--- src/rtl/uart_boot_loader.sv ---
`default_nettype none
// ============================================================================
// Module   : uart_boot_loader
// Purpose  : UART 8N1 receiver feeding an image loader that writes 32-bit
//            words to program RAM and releases the core on a valid checksum.
// Revision : 1.0
// ============================================================================
module uart_boot_loader #(
   parameter int CLKS_PER_BIT = 434,
   parameter int ADDR_W       = 8
) (
   input  logic              clk,
   input  logic              rst,
   input  logic              rx,
   output logic              mem_we,
   output logic [ADDR_W-1:0] mem_addr,
   output logic [31:0]       mem_wdata,
   output logic              core_hold,
   output logic              done,
   output logic              err
);

   localparam int              TW          = $clog2(CLKS_PER_BIT + 1);
   localparam logic [TW-1:0]   C_BIT_LAST  = TW'(CLKS_PER_BIT - 1);
   localparam logic [TW-1:0]   C_HALF_LAST = TW'(CLKS_PER_BIT / 2 - 1);
   localparam logic [32:0]     C_MAX_WORDS = 33'd1 << ADDR_W;

   localparam logic [1:0] UART_IDLE  = 2'd0;
   localparam logic [1:0] UART_START = 2'd1;
   localparam logic [1:0] UART_DATA  = 2'd2;
   localparam logic [1:0] UART_STOP  = 2'd3;

   localparam logic [2:0] LD_HDR_LO = 3'd0;
   localparam logic [2:0] LD_HDR_HI = 3'd1;
   localparam logic [2:0] LD_DATA   = 3'd2;
   localparam logic [2:0] LD_CSUM   = 3'd3;
   localparam logic [2:0] LD_DONE   = 3'd4;
   localparam logic [2:0] LD_ERROR  = 3'd5;

   logic              r_rx_meta;
   logic              r_rx_sync;
   logic [1:0]        r_ustate;
   logic [TW-1:0]     r_timer;
   logic [2:0]        r_bit_cnt;
   logic [7:0]        r_shift;

   logic [2:0]        r_lstate;
   logic [7:0]        r_n_lo;
   logic [15:0]       r_words_left;
   logic [1:0]        r_byte_idx;
   logic [7:0]        r_csum;
   logic [ADDR_W-1:0] r_addr;
   logic [31:0]       r_wdata;
   logic              r_we;

   logic              w_stop_sample;
   logic              w_byte_ok;
   logic              w_frame_err;
   logic [15:0]       w_hdr_n;

   assign w_stop_sample = (r_ustate == UART_STOP) && (r_timer == C_BIT_LAST);
   assign w_byte_ok     = w_stop_sample &&  r_rx_sync;
   assign w_frame_err   = w_stop_sample && !r_rx_sync;
   assign w_hdr_n       = {r_shift, r_n_lo};

   always_ff @(posedge clk) begin
      if (rst) begin
         r_rx_meta <= 1'b1;
         r_rx_sync <= 1'b1;
         r_ustate  <= UART_IDLE;
         r_timer   <= '0;
         r_bit_cnt <= '0;
         r_shift   <= '0;
      end else begin
         r_rx_meta <= rx;
         r_rx_sync <= r_rx_meta;
         case (r_ustate)
            UART_IDLE: begin
               if (!r_rx_sync) begin
                  r_ustate <= UART_START;
                  r_timer  <= '0;
               end
            end
            UART_START: begin
               if (r_timer == C_HALF_LAST) begin
                  r_timer   <= '0;
                  r_bit_cnt <= '0;
                  r_ustate  <= r_rx_sync ? UART_IDLE : UART_DATA;
               end else begin
                  r_timer <= r_timer + 1'b1;
               end
            end
            UART_DATA: begin
               if (r_timer == C_BIT_LAST) begin
                  r_timer   <= '0;
                  r_shift   <= {r_rx_sync, r_shift[7:1]};
                  r_bit_cnt <= r_bit_cnt + 1'b1;
                  if (r_bit_cnt == 3'd7) r_ustate <= UART_STOP;
               end else begin
                  r_timer <= r_timer + 1'b1;
               end
            end
            default: begin
               if (r_timer == C_BIT_LAST) begin
                  r_timer  <= '0;
                  r_ustate <= UART_IDLE;
               end else begin
                  r_timer <= r_timer + 1'b1;
               end
            end
         endcase
      end
   end

   always_ff @(posedge clk) begin
      if (rst) begin
         r_lstate     <= LD_HDR_LO;
         r_n_lo       <= '0;
         r_words_left <= '0;
         r_byte_idx   <= '0;
         r_csum       <= '0;
         r_addr       <= '0;
         r_wdata      <= '0;
         r_we         <= 1'b0;
      end else begin
         r_we <= 1'b0;
         if (r_we) r_addr <= r_addr + 1'b1;
         if (w_frame_err && r_lstate != LD_DONE && r_lstate != LD_ERROR) begin
            r_lstate <= LD_ERROR;
         end else if (w_byte_ok) begin
            case (r_lstate)
               LD_HDR_LO: begin
                  r_n_lo   <= r_shift;
                  r_lstate <= LD_HDR_HI;
               end
               LD_HDR_HI: begin
                  if ({17'd0, w_hdr_n} > C_MAX_WORDS) begin
                     r_lstate <= LD_ERROR;
                  end else if (w_hdr_n == 16'd0) begin
                     r_lstate <= LD_CSUM;
                  end else begin
                     r_lstate     <= LD_DATA;
                     r_words_left <= w_hdr_n;
                     r_byte_idx   <= '0;
                  end
               end
               LD_DATA: begin
                  r_csum                          <= r_csum ^ r_shift;
                  r_wdata[{r_byte_idx, 3'b000} +: 8] <= r_shift;
                  r_byte_idx                      <= r_byte_idx + 1'b1;
                  // The write fires next cycle even if the loader moves to CSUM now.
                  if (r_byte_idx == 2'd3) begin
                     r_we         <= 1'b1;
                     r_words_left <= r_words_left - 1'b1;
                     if (r_words_left == 16'd1) r_lstate <= LD_CSUM;
                  end
               end
               LD_CSUM: begin
                  r_lstate <= (r_shift == r_csum) ? LD_DONE : LD_ERROR;
               end
               default: ;
            endcase
         end
      end
   end

   assign mem_we    = r_we;
   assign mem_addr  = r_addr;
   assign mem_wdata = r_wdata;
   assign core_hold = (r_lstate != LD_DONE);
   assign done      = (r_lstate == LD_DONE);
   assign err       = (r_lstate == LD_ERROR);

endmodule
`default_nettype wire

--- config.mk ---
export PLATFORM = ihp-sg13g2
export DESIGN_NAME = uart_boot_loader
export DESIGN_NICKNAME = d
export VERILOG_FILES = /design/src/rtl/uart_boot_loader.sv
export SDC_FILE = /design/constraint.sdc
export NUM_CORES = 1
export LEC_CHECK = 0
export BUFFER_PORTS_ARGS = -buffer_cell sg13g2_buf_2
export CELL_PAD_IN_SITES_DETAIL_PLACEMENT = 2
export CELL_PAD_IN_SITES_GLOBAL_PLACEMENT = 2
export CORE_MARGIN = 22
export CORE_UTILIZATION = 37
export CTS_BUF_LIST = sg13g2_buf_8
export DETAILED_ROUTE_END_ITERATION = 10
export PLACE_DENSITY_LB_ADDON = 0.1
export SLEW_MARGIN = 5
export SYNTH_ARGS = -nofsm -noshare
export SYNTH_HDL_FRONTEND = slang
export SYNTH_SLANG_ARGS = --single-unit
--- constraint.sdc ---
create_clock -name clk -period 1.41 [get_ports clk]
set_input_delay 0.282 -clock clk [delete_from_list [all_inputs] [get_ports clk]]
set_output_delay 0.282 -clock clk [all_outputs]
set_load 0.005 [all_outputs]
-- Yosys cells after proc, flatten, opt, wreduce, memory -nomap -nowiden
Index checks and enable logic that the tools add are counted.
- register bits: 102
- input port bits: 3
- output and inout bits: 44
- logic and storage cells: 111
- reductions and logical operators: 26
- shift-type cells: 2
- bitwise gates (word level): 4
- eq/ne operators: 26
- muxes and demuxes: 31
- add/subtract/negate cells: 6
- order comparisons: 1
- operator list (kind ; number):
    16-bit 2-to-1 mux ; 3
    32-bit bitwise mux ; 1
    16-bit one-hot mux with 2 select lines ; 1
    8-bit by 7-bit variable shift with 32-bit output, first input constant ; 1
    8-bit by 7-bit variable part select with 32-bit output ; 1
    9-bit 2-to-1 mux ; 3
    3-bit 2-to-1 mux ; 7
    9-bit one-hot mux with 2 select lines ; 1
    16-bit by 1-bit equality test with 1-bit output, second input constant ; 1
    16-bit by 9-bit greater-than comparator with 1-bit output, second input constant ; 1
    16-bit logical NOT ; 1
    2-bit 2-to-1 mux ; 8
    2-bit != test, second input constant ; 8
    16-bit by 1-bit subtractor with 16-bit output, second input constant ; 1
    3-bit != test, second input constant ; 4
    3-bit one-hot mux with 4 select lines ; 1
    5-bit AND reduction ; 2
    9-bit by 1-bit adder with 9-bit output, second input constant ; 1
    3-bit equality test, second input constant ; 3
    9-bit by 8-bit equality test with 1-bit output, second input constant ; 1
    9-bit equality test, second input constant ; 1
    3-bit AND reduction ; 3
    8-bit by 1-bit adder with 8-bit output, second input constant ; 1
    8-bit equality test ; 1
    other kinds (26) ; 40

-- Longest topological paths before layout
Gate-level depths: netlist of run 1.
- depth in word-level cells: 7
- gate-level depth with buffers: 9

-- Worst setup path after synthesis of run 1
Ideal clock, no wire load.
- path type: register to register
- start: register r_timer[5]
- end: register r_wdata[10], in the netlist mem_wdata[10]
- setup time: 0.125 ns
- data required time: 1.285 ns
- slack: 0.021 ns
- arrival time: 1.265 ns
- clock period less this slack: 1.389 ns
- cell stages (with the launch flop): 9
- cell sequence: dfrbpq_1 nor2b_2 nand4_1 buf_4 nor4_2 nand3_1 buf_4 mux2_1 nor2b_1
- cells in the longest elaborated chain, start to end: 7
- RTL lines (element ; line ; RTL):
    start: declaration ; 43 ; logic [TW-1:0] r_timer;
    start signal: assignment ; 90 ; r_timer <= r_timer + 1'b1;
    start signal: assignment ; 100 ; r_timer <= r_timer + 1'b1;
    start signal: assignment ; 108 ; r_timer <= r_timer + 1'b1;
    9-bit equality test (*) ; 61 ; assign w_stop_sample = (r_ustate == UART_STOP) && (r_timer == C_BIT_LAST);
    1-bit logical AND (*) ; 61 ;
    1-bit logical AND ; 63 ; assign w_frame_err = w_stop_sample && !r_rx_sync;
    1-bit logical AND (2 in a row) ; 128 ; if (w_frame_err && r_lstate != LD_DONE && r_lstate != LD_ERROR) begin
    1-bit NOT (no line) ; -- ;
    3-bit AND reduction (no line) (*) ; -- ;
    end signal: indexed assignment ; 149 ; r_wdata[{r_byte_idx, 3'b000} +: 8] <= r_shift;
    end: declaration ; 53 ; logic [31:0] r_wdata;
Every way passes the cells marked *; elsewhere a longest branch is shown, timed or not.
A chain may end at the register's enable or synchronous reset.

-- Final worst setup path of run 1
- start: register r_timer[5]
- end: register r_words_left[13]
- cells in the longest elaborated chain, start to end: 7
- RTL lines (element ; line ; RTL):
    9-bit equality test (*) ; 61 ;
    1-bit logical AND (*) ; 61 ;
    1-bit logical AND ; 63 ;
    1-bit logical AND (2 in a row) ; 128 ;
    1-bit NOT (no line) ; -- ;
    6-bit AND reduction (no line) (*) ; -- ;
    end signal: assignment ; 143 ; r_words_left <= w_hdr_n;
    end signal: assignment ; 154 ; r_words_left <= r_words_left - 1'b1;
    end: declaration ; 49 ; logic [15:0] r_words_left;
Marks and branches as above.

==> impl_metrics.toml, run 1 <==
[clock_tree]
cts.sinks = 102
root_buffer = "buf_8"
ctsHtreeMaxLevel = 4
cts_tree = "built"
cts_buffers = 17
postCtsHoldBufs = 0
clk_transition_reported_paths_ns = 0.03
clk_latency_ns = 0.24
cts.path.max_buffers = 2

[grt]
top_usage_layer = "Metal2"
grt_pass1_vias = 5143
overflow = 0
metal3_usage_pct = 10.8
grt_use_metal4_pct = 0.179
grt_max_degree = 17
track_usage_pct = 7.32
grtUsagemetal2_pct = 19.3
grt_first_pass_wirelength_mm = 35.3
antenna_found_initial = 0

[outcome]
outcome = "finished with violations"
violations = "fanout limit, setup timing"

[min_path]
min-delay-start = "rx"
whs_path_depth = 2
whs_endpoint = "r_rx_meta$_SDFF_PP1_"
hold_class = "in -> reg"

[timing]
fin_tns_setup_ns = -0.00985
finalCritPeriodShare_pct = 101
min_period_ns = 1.42
drv_fanout = 1
tightest_slew_ns = 0.305
setup_viol = 1
finalHoldViolations = 0
rsz0062_at_grt = "true"
finalClockSkew_ns = 0.00477
fmax_ghz = 0.704
drv_slew = 0
slew_headroom_pct = 87.9
fin_ws_ns = -0.00985

[setup_path]
crit_slowest_cell = "and4_2"
cp_data_required_time_ns = 1.52
crit-reg2reg-launch = "r_timer[5]$_SDFFE_PP0P_"
worstSetupEndpointType = "register"
arrival_ns = 1.53
worstRegToRegCells = 8
crit_chain = "nor2b_2, and4_2, nand4_1, buf_2, nor2_2, buf_2, nand3b_1, a21oi_1"
crit_top_cell = "buf_2"
slowest_delay_ns = 0.23
timing.rr.end = "r_words_left[13]$_SDFFE_PP0P_"
path_class = "reg -> reg"
cp_max_fo = 4
r2r_slack_ns = -0.01
critPathLaunchType = "register"

[floorplanning]
dieArea_um2 = 42200
row_count = 42
taps = 0
io_pins = 47
initial_core_util_pct = 37.6
die_x_um = 205
die_h_um = 205
core_area_um2 = 25600

[cells_and_area]
synthToLayoutAreaGrowth_pct = 28.6
instances_no_fill = 843
final_nets = 838
final_cell_mix = "102 x tiehi, 100 x dfrbpq_1, 87 x buf_1"
post_route_cells_drive_above_1_share_pct = 21.6
final_common_cell = "tiehi"
diodes = 0

[detailed_routing]
postRouteAntennaNets = 0
drt_iter0_drc = 234
avgViaCountPerCell = 5.45
vias = 4596
routedWlPerCell_um = 26.9
wl_mm = 22.7
drtPass1Iterations = 4
drc = 0

[power]
leakage_uw = 0.861
finalPower_uw = 5690
irDropWorstVdd_mv = 5.11
cellPowerDensity_nw_per_um2 = 460

[yosys]
ys_warn_count = 1
synthCells = 593
synth-main-ff-cell = "dfrbpq_1"
ys_types = 32
synth-seq-cells = 102
synth_area_um2 = 9630
ys_seq_area_share_pct = 51.9
synth_area_leader_cell = "dfrbpq_1"
synthTopCellsByArea = "dfrbpq_1 52%, nand2_1 8.4%, a21oi_1 6.6%, nor2_1 3.8%, xor2_1 2.9%"
syn-mean-instance-area_um2 = 16.2
synth_top_area_share_pct = 51.9

[job]
cap_violations = 0

[placed_design]
port-buffer-count = 46
dp_hpwl_mm = 17.1
dp.cells = 793
finalWeightedCongestion = 0.495
[worst max-delay path: cells and delay by family (launching register included)]
kind,cells,cell delay (ns)
flip-flops,1,0.18
AND/OR/NAND/NOR,5,0.75
buffers and inverters,2,0.29
AO/OA/AOI/OAI,1,0.07
[flip-flops by register name, summed over array words and instances, names as in the netlist, 3 cells and up]
register / cells
r_csum: 8
r_words_left: 16
mem_wdata: 32
mem_addr: 8
r_n_lo: 8
r_shift: 8
r_lstate: 3
r_bit_cnt: 3
r_timer: 9
[per-stage QoR]
stage	util, %	area [µm²]	hold WS [ns]	setup WS (ns)
3_5_place_dp	43.8	11200	0.276	-0.203
6_report	48.4	12400	0.210	-0.00985
2_1_floorplan	-	10400	0.266	0.0205
3_3_place_gp	43.8	11200	0.274	-0.0730
5_1_grt	48.4	12400	0.185	-0.134
4_1_cts	46.4	11900	0.191	-0.0265
[cell families after synthesis]
group / after synthesis / synth area share, %
buffers and inverters: 59 / 4.82
XOR/XNOR: 33 / 4.97
flip-flops: 102 / 51.9
other: 1 / 0.0753
AO/OA/AOI/OAI: 102 / 9.87
AND/OR/NAND/NOR: 281 / 25.6
multiplexers: 15 / 2.82
[synth_stat cells, types with 4 or more instances]
cell,instances
or2_1,7
nor4_2,5
dfrbpq_1,102
nand4_1,8
or4_1,5
nand2_1,112
nor3_2,4
mux2_1,15
nor3_1,16
buf_2,11
xnor2_1,14
nand2b_1,13
inv_1,15
a22oi_1,4
buf_1,27
nor4_1,10
nor2_1,50
buf_4,6
xor2_1,19
nor2b_1,13
o21ai_1,24
and2_1,9
a21oi_1,70
nand3_1,14
nand3b_1,5
[power breakdown]
| group | switching, µW | internal [µW] |
|---|---|---|
| sequential | 3.77 | 3920 |
| clock | 759 | 902 |
| combinational | 88.0 | 24.1 |
[layout make-up]
class                           instances  area, µm²
Fill cell                            1676      13200
Sequential cell                       102       5000
Multi-Input combinational cell        431       4500
Timing Repair Buffer                  166       1610
Tie cell                              102        740
Clock buffer                           17        401
Inverter                               15       83.5
Clock inverter                         10       54.4
[timing repair]
| item | CTS | global route |
|---|---|---|
| pin swaps | 15 | 64 |
| setup endpoints to repair | 58 | 65 |
| gates resized for setup | 14 | 83 |
| setup buffers | 13 | 12 |
[worst max-delay path by stage]
| stage | startpoint | endpoint | cells past startpoint |
|---|---|---|---|
| after floorplan | r_timer[5]$_SDFFE_PP0P_ | mem_wdata[10]$_SDFFE_PP0P_ | 8 |
| after global placement | r_timer[7]$_SDFFE_PP0P_ | mem_wdata[10]$_SDFFE_PP0P_ | 8 |
| after detailed placement | r_n_lo[3]$_SDFFE_PP0P_ | r_words_left[7]$_SDFFE_PP0P_ | 8 |
| after CTS | r_timer[4]$_SDFFE_PP0P_ | r_words_left[7]$_SDFFE_PP0P_ | 9 |
| after global routing | r_lstate[1]$_SDFFE_PP0P_ | r_words_left[13]$_SDFFE_PP0P_ | 8 |
| final | r_timer[5]$_SDFFE_PP0P_ | r_words_left[13]$_SDFFE_PP0P_ | 8 |
[per-layer routing]
metal | part of all wire [%] | up-vias | wire length [µm]
Metal1 | - | 2464 | -
Metal2 | 59 | 2087 | 13400
Metal3 | 39 | 43 | 8880
Metal4 | 1.5 | 2 | 344
Metal5 | 0.031 | - | 7
Power figures use the tool's default switching activity.
==> run 2: changes to the inputs <==
Settings changed: CELL_PAD_IN_SITES_DETAIL_PLACEMENT 2 to 1, CELL_PAD_IN_SITES_GLOBAL_PLACEMENT 2 to 1, CORE_UTILIZATION 37 to 44.
==> run 2 against run 1 <==
  * Highest routed layer is now Metal4
  * Largest power group unchanged
  * First-iteration DRC count down 8.1%
  * Cell count is 2.6% lower
  * The run ends with fanout limit unresolved
  * Combinational power is 7% lower
  * Critical endpoint is now r_csum[0]$_SDFFE_PP0P_
  * Largest cell class unchanged
  * Design area shrank 2.4%
==> impl_metrics.toml, run 2 (same netlist as run 1, synthesis figures left out) <==
[outcome]
outcome = "finished with violations"
violations = "fanout limit"

[detailed_routing]
drc = 0
avgViaCountPerCell = 5.47
wl_mm = 20.8
routedWlPerCell_um = 25.3
vias = 4487
drt_iter0_drc = 215
wl_metal2_mm = 12.5
drtPass1Iterations = 4
dr_wl_metal4_um = 346
dr_wl_metal3_mm = 7.95
postRouteAntennaNets = 0

[floorplanning]
die_x_um = 192
taps = 0
core_area_um2 = 21200
io_pins = 47
initial_core_util_pct = 45.4
row_count = 38
die_h_um = 192
dieArea_um2 = 36900

[placed_design]
finalWeightedCongestion = 0.494
port-buffer-count = 46
dp_hpwl_mm = 15.9
dp.cells = 782
placed_area_um2 = 11100

[clock_tree]
root_buffer = "buf_8"
ctsHtreeMaxLevel = 4
clk_transition_reported_paths_ns = 0.03
cts.sinks = 102
clk_latency_ns = 0.24
cts_buffers = 17
postCtsHoldBufs = 0
cts.path.max_buffers = 2
cts_tree = "built"

[cells_and_area]
instances_no_fill = 821
final_nets = 816
synthToLayoutAreaGrowth_pct = 25.6
final_cell_mix = "102 x dfrbpq_1, 102 x tiehi, 93 x nand2_1"
diodes = 0
num-fill-cells = 1439
fin_util_pct = 57.0
largest_reg_flops = 32
post_route_cells_drive_above_1_share_pct = 18.6
fin_area_um2 = 12100

[timing]
drv_fanout = 1
finalHoldViolations = 0
rsz0062_at_grt = "true"
finalClockSkew_ns = 0.00371
min_period_ns = 1.39
tightest_slew_ns = 0.286
drv_slew = 0
hold_slack_ns = 0.212
fin_tns_setup_ns = 0
setup_viol = 0
slew_headroom_pct = 88.6
finalCritPeriodShare_pct = 98.4
fmax_ghz = 0.720

[power]
irDropWorstVdd_mv = 11.0
internal-power_uw = 4840
power_frac_comb_pct = 1.8
p_switching_uw = 827
clock_power_share_pct = 28.9
leakage_uw = 0.546
swShare_pct = 14.6
seq_power_share_pct = 69.2
cellPowerDensity_nw_per_um2 = 468

[setup_path]
critPathLaunchType = "register"
path_class = "reg -> reg"
startpoint = "r_timer[4]$_SDFFE_PP0P_"
timing.rr.end = "r_csum[0]$_SDFFE_PP0P_"
crit_slowest_cell = "buf_1"
crit-reg2reg-launch = "r_timer[4]$_SDFFE_PP0P_"
cp_max_fo = 8
arrival_ns = 1.50
worstSetupEndpointType = "register"
slowest_delay_ns = 0.22
r2r_slack_ns = 0.02
cp_data_required_time_ns = 1.52
worstRegToRegCells = 8
crit_chain = "nor2b_2, nand4_1, buf_2, nor4_2, buf_1, nand2_1, xor2_1, nor2_1"

[grt]
grt_pass1_vias = 4709
antenna_found_initial = 0
grt_first_pass_wirelength_mm = 31.7
grt_max_degree = 17
track_usage_pct = 7.57
overflow = 0

[min_path]
hold_class = "in -> reg"
min-delay-start = "rx"
whs_endpoint = "r_rx_meta$_SDFF_PP1_"
whs_path_depth = 2

[job]
cap_violations = 0
run 2: cell count changes in the layout (fill, tap and decap cells not counted), sizes merged:
| cell | delta |
|---|---|
| buf | -22 |
run 2: worst max-delay path, delay by kind of cell, from the launching register on:
family                    cells  cell delay [ns]
and+or+nand+nor               5             0.57
buffers and inverters         2             0.36
DFF                           1             0.21
xor gates and xnor gates      1             0.13
run 2: worst max path at each step:
stage | endpoint | slack (ns) | cells after the start
3_5_place_dp | r_words_left[15]$_SDFFE_PP0P_ | -0.06 | 6
5_1_grt | mem_wdata[11]$_SDFFE_PP0P_ | -0.06 | 9
4_1_cts | r_timer[5]$_SDFFE_PP0P_ | -0.002 | 9
2_1_floorplan | mem_wdata[10]$_SDFFE_PP0P_ | 0.02 | 8
3_3_place_gp | r_words_left[15]$_SDFFE_PP0P_ | -0.03 | 6
6_report | r_csum[0]$_SDFFE_PP0P_ | 0.02 | 8
run 2: area by class of cell:
type / instances / area, µm² / area share (%)
Multi-Input combinational cell: 431 / 4430 / 36.6
Clock buffer: 17 / 401 / 3.31
Inverter: 15 / 81.6 / 0.675
Sequential cell: 102 / 5000 / 41.3
Timing Repair Buffer: 144 / 1390 / 11.5
Tie cell: 102 / 740 / 6.12
Clock inverter: 10 / 54.4 / 0.450
run 2: power groups by stage:
stage	registers (µW)	logic, µW	clock network, µW
6_report	3920	104	1640
5_1_grt	3920	118	1770
4_1_cts	3920	95.2	1680
3_3_place_gp	3960	91.0	0
3_5_place_dp	3960	94.7	0
2_1_floorplan	3960	73.2	0
run 2: what timing repair did:
| item | CTS | global route |
|---|---|---|
| setup endpoints to repair | 43 | 76 |
| gates resized for setup | 8 | 69 |
| pin swaps | 4 | 56 |
| setup buffers | 4 | 10 |
run 2: per-layer routing:
metal / part of all wire, % / GRT usage (%) / vias to the layer above
Metal5: 0 / 0 / -
Metal4: 1.7 / 0 / 0
Metal2: 60 / 20.8 / 2009
Metal3: 38 / 10.7 / 62
Metal1: - / - / 2416
run 2: per-stage QoR:
step / setup slack, ns / total power [µW]
3_5_place_dp: -0.0559 / 4060
5_1_grt: -0.0629 / 5810
2_1_floorplan: 0.0205 / 4030
4_1_cts: -0.00219 / 5700
3_3_place_gp: -0.0328 / 4050
6_report: 0.0220 / 5670
==> run 3: changes to the inputs <==
Settings changed: GPL_TIMING_DRIVEN set to 0.
==> run 3 against run 2 <==
  * Die area did not move
  * First-iteration DRC count rose by 32%
  * Total power barely moved
  * Cell count rose by 3.8%
  * The flow finishes with violations (fanout limit, setup timing)
==> impl_metrics.toml, run 3 (same netlist as run 1, synthesis figures left out) <==
[clock_tree]
clk_transition_reported_paths_ns = 0.03
clk_latency_ns = 0.23
ctsHtreeMaxLevel = 4
cts_buffers = 17
postCtsHoldBufs = 0
cts.path.max_buffers = 2
cts_tree = "built"
cts.sinks = 102
root_buffer = "buf_8"

[detailed_routing]
top_layer = "Metal4"
routedWlPerCell_um = 28.1
postRouteAntennaNets = 0
dr_wl_metal3_mm = 9.17
wl_mm = 24.0
drc = 0
avgViaCountPerCell = 5.84
drtPass1Iterations = 4
dr_wl_metal4_mm = 1.10
drt_iter0_drc = 284
wl_metal2_mm = 13.7
vias = 4979

[cells_and_area]
final_cell_mix = "102 x tiehi, 94 x dfrbpq_1, 67 x buf_1"
synthToLayoutAreaGrowth_pct = 35.2
final_common_cell = "tiehi"
post_route_cells_drive_above_1_share_pct = 29.5
diodes = 0
final_nets = 847
instances_no_fill = 852
largest_reg_flops = 32

[power]
cellPowerDensity_nw_per_um2 = 435
leakage_uw = 0.504
irDropWorstVdd_mv = 7.55

[timing]
drv_fanout = 1
fin_ws_ns = -0.134
setup_viol = 59
drv_slew = 0
fmax_ghz = 0.648
rsz0062_at_grt = "true"
finalHoldViolations = 0
min_period_ns = 1.54
slew_headroom_pct = 88.1
finalCritPeriodShare_pct = 109
tightest_slew_ns = 0.298
finalClockSkew_ns = 0.00369

[setup_path]
crit_buf_inv = 4
crit-reg2reg-launch = "r_lstate[1]$_SDFFE_PP0P_"
r2r_slack_ns = -0.13
critical_path.top_delay_family = "simple AND/OR/NAND/NOR gates"
timing.rr.end = "mem_wdata[14]$_SDFFE_PP0P_"
cp_max_fo = 8
worstRegToRegCells = 10
path_class = "reg -> reg"
critPathLaunchType = "register"
slowest_delay_ns = 0.20
crit_chain = "nor2b_2, nand2b_2, buf_2, nor4_2, buf_4, nand3_1, buf_4, buf_16, mux2_1, nor2b_1"
worstSetupEndpointType = "register"
crit_top_cell = "buf_4"
arrival_ns = 1.65
crit_slowest_cell = "dfrbpq_2"
cp_data_required_time_ns = 1.51

[floorplanning]
core_area_um2 = 21200
dieArea_um2 = 36900
die_h_um = 192
die_x_um = 192
taps = 0
io_pins = 47
initial_core_util_pct = 45.4
row_count = 38

[grt]
track_usage_pct = 8.13
grt_max_degree = 17
grt_pass1_vias = 4875
overflow = 0
antenna_found_initial = 0
grt_first_pass_wirelength_mm = 33.8

[min_path]
whs_path_depth = 2
min-delay-start = "rx"
whs_endpoint = "r_rx_meta$_SDFF_PP1_"
hold_class = "in -> reg"

[placed_design]
port-buffer-count = 45
dp.cells = 772
finalWeightedCongestion = 0.493
pre_cts_slack_ns = -0.535
dp_hpwl_mm = 16.1

[job]
cap_violations = 0

[outcome]
outcome = "finished with violations"
violations = "fanout limit, setup timing"
-- run 3: routing by layer --
metal / GRT usage, % / up-vias
Metal1: - / 2481
Metal2: 22.0 / 2358
Metal3: 11.7 / 140
Metal4: 0.0735 / 0
Metal5: 0 / -
-- run 3: layout make-up --
class,instances,area [µm²]
clock inverters,10,54.4
clock buffers,17,401
tie cells,102,740
repair buffers,142,1690
inverters,15,81.6
fillers,1389,8210
flip-flops and latches,102,5010
plain buffers,33,372
multi-input cells,431,4670
-- run 3: how the worst max path moves through the flow --
stage / start / end / depth (start not counted)
3_5_place_dp: r_shift[7]$_SDFFE_PP0P_ / r_words_left[10]$_SDFFE_PP0P_ / 11
5_1_grt: r_lstate[1]$_SDFFE_PP0P_ / mem_wdata[14]$_SDFFE_PP0P_ / 10
4_1_cts: r_timer[4]$_SDFFE_PP0P_ / mem_wdata[14]$_SDFFE_PP0P_ / 10
3_3_place_gp: r_lstate[1]$_SDFFE_PP0P_ / mem_wdata[5]$_SDFFE_PP0P_ / 7
6_report: r_lstate[1]$_SDFFE_PP0P_ / mem_wdata[14]$_SDFFE_PP0P_ / 10
2_1_floorplan: r_timer[5]$_SDFFE_PP0P_ / mem_wdata[10]$_SDFFE_PP0P_ / 8
-- run 3: timing repair --
action,4_1_cts,5_1_grt
endpoints found under the setup margin,77,85
resized for setup,77,132
setup buffers,38,29
pin swaps,48,63
-- run 3: metrics by stage --
| stage | hold WS [ns] | TNS [ns] | power, µW | area (µm²) | util (%) |
|---|---|---|---|---|---|
| finish | 0.213 | -2.81 | 5670 | 13000 | 61.3 |
| floorplan | 0.266 | 0 | 4030 | 10400 | - |
| CTS | 0.191 | -1.18 | 5700 | 12200 | 57.7 |
| global route | 0.191 | -8.88 | 5820 | 13000 | 61.3 |
| detailed placement | 0.271 | -20.85 | 4070 | 11000 | 51.9 |
| global placement | 0.269 | -14.12 | 4050 | 10800 | 50.7 |
-- run 3: power breakdown --
part           switching, µW  total (µW)  internal, µW
clock                    728        1630           901
sequential              5.49        3920          3920
combinational           93.9         117          22.7
-- run 3: worst reg2reg max path, stage by stage, from the launching register on --
cell	delay [ns]
dfrbpq_2	0.20
nor2b_2	0.16
nand2b_2	0.11
buf_2	0.11
nor4_2	0.17
buf_4	0.14
nand3_1	0.10
buf_4	0.12
buf_16	0.08
mux2_1	0.13
nor2b_1	0.09
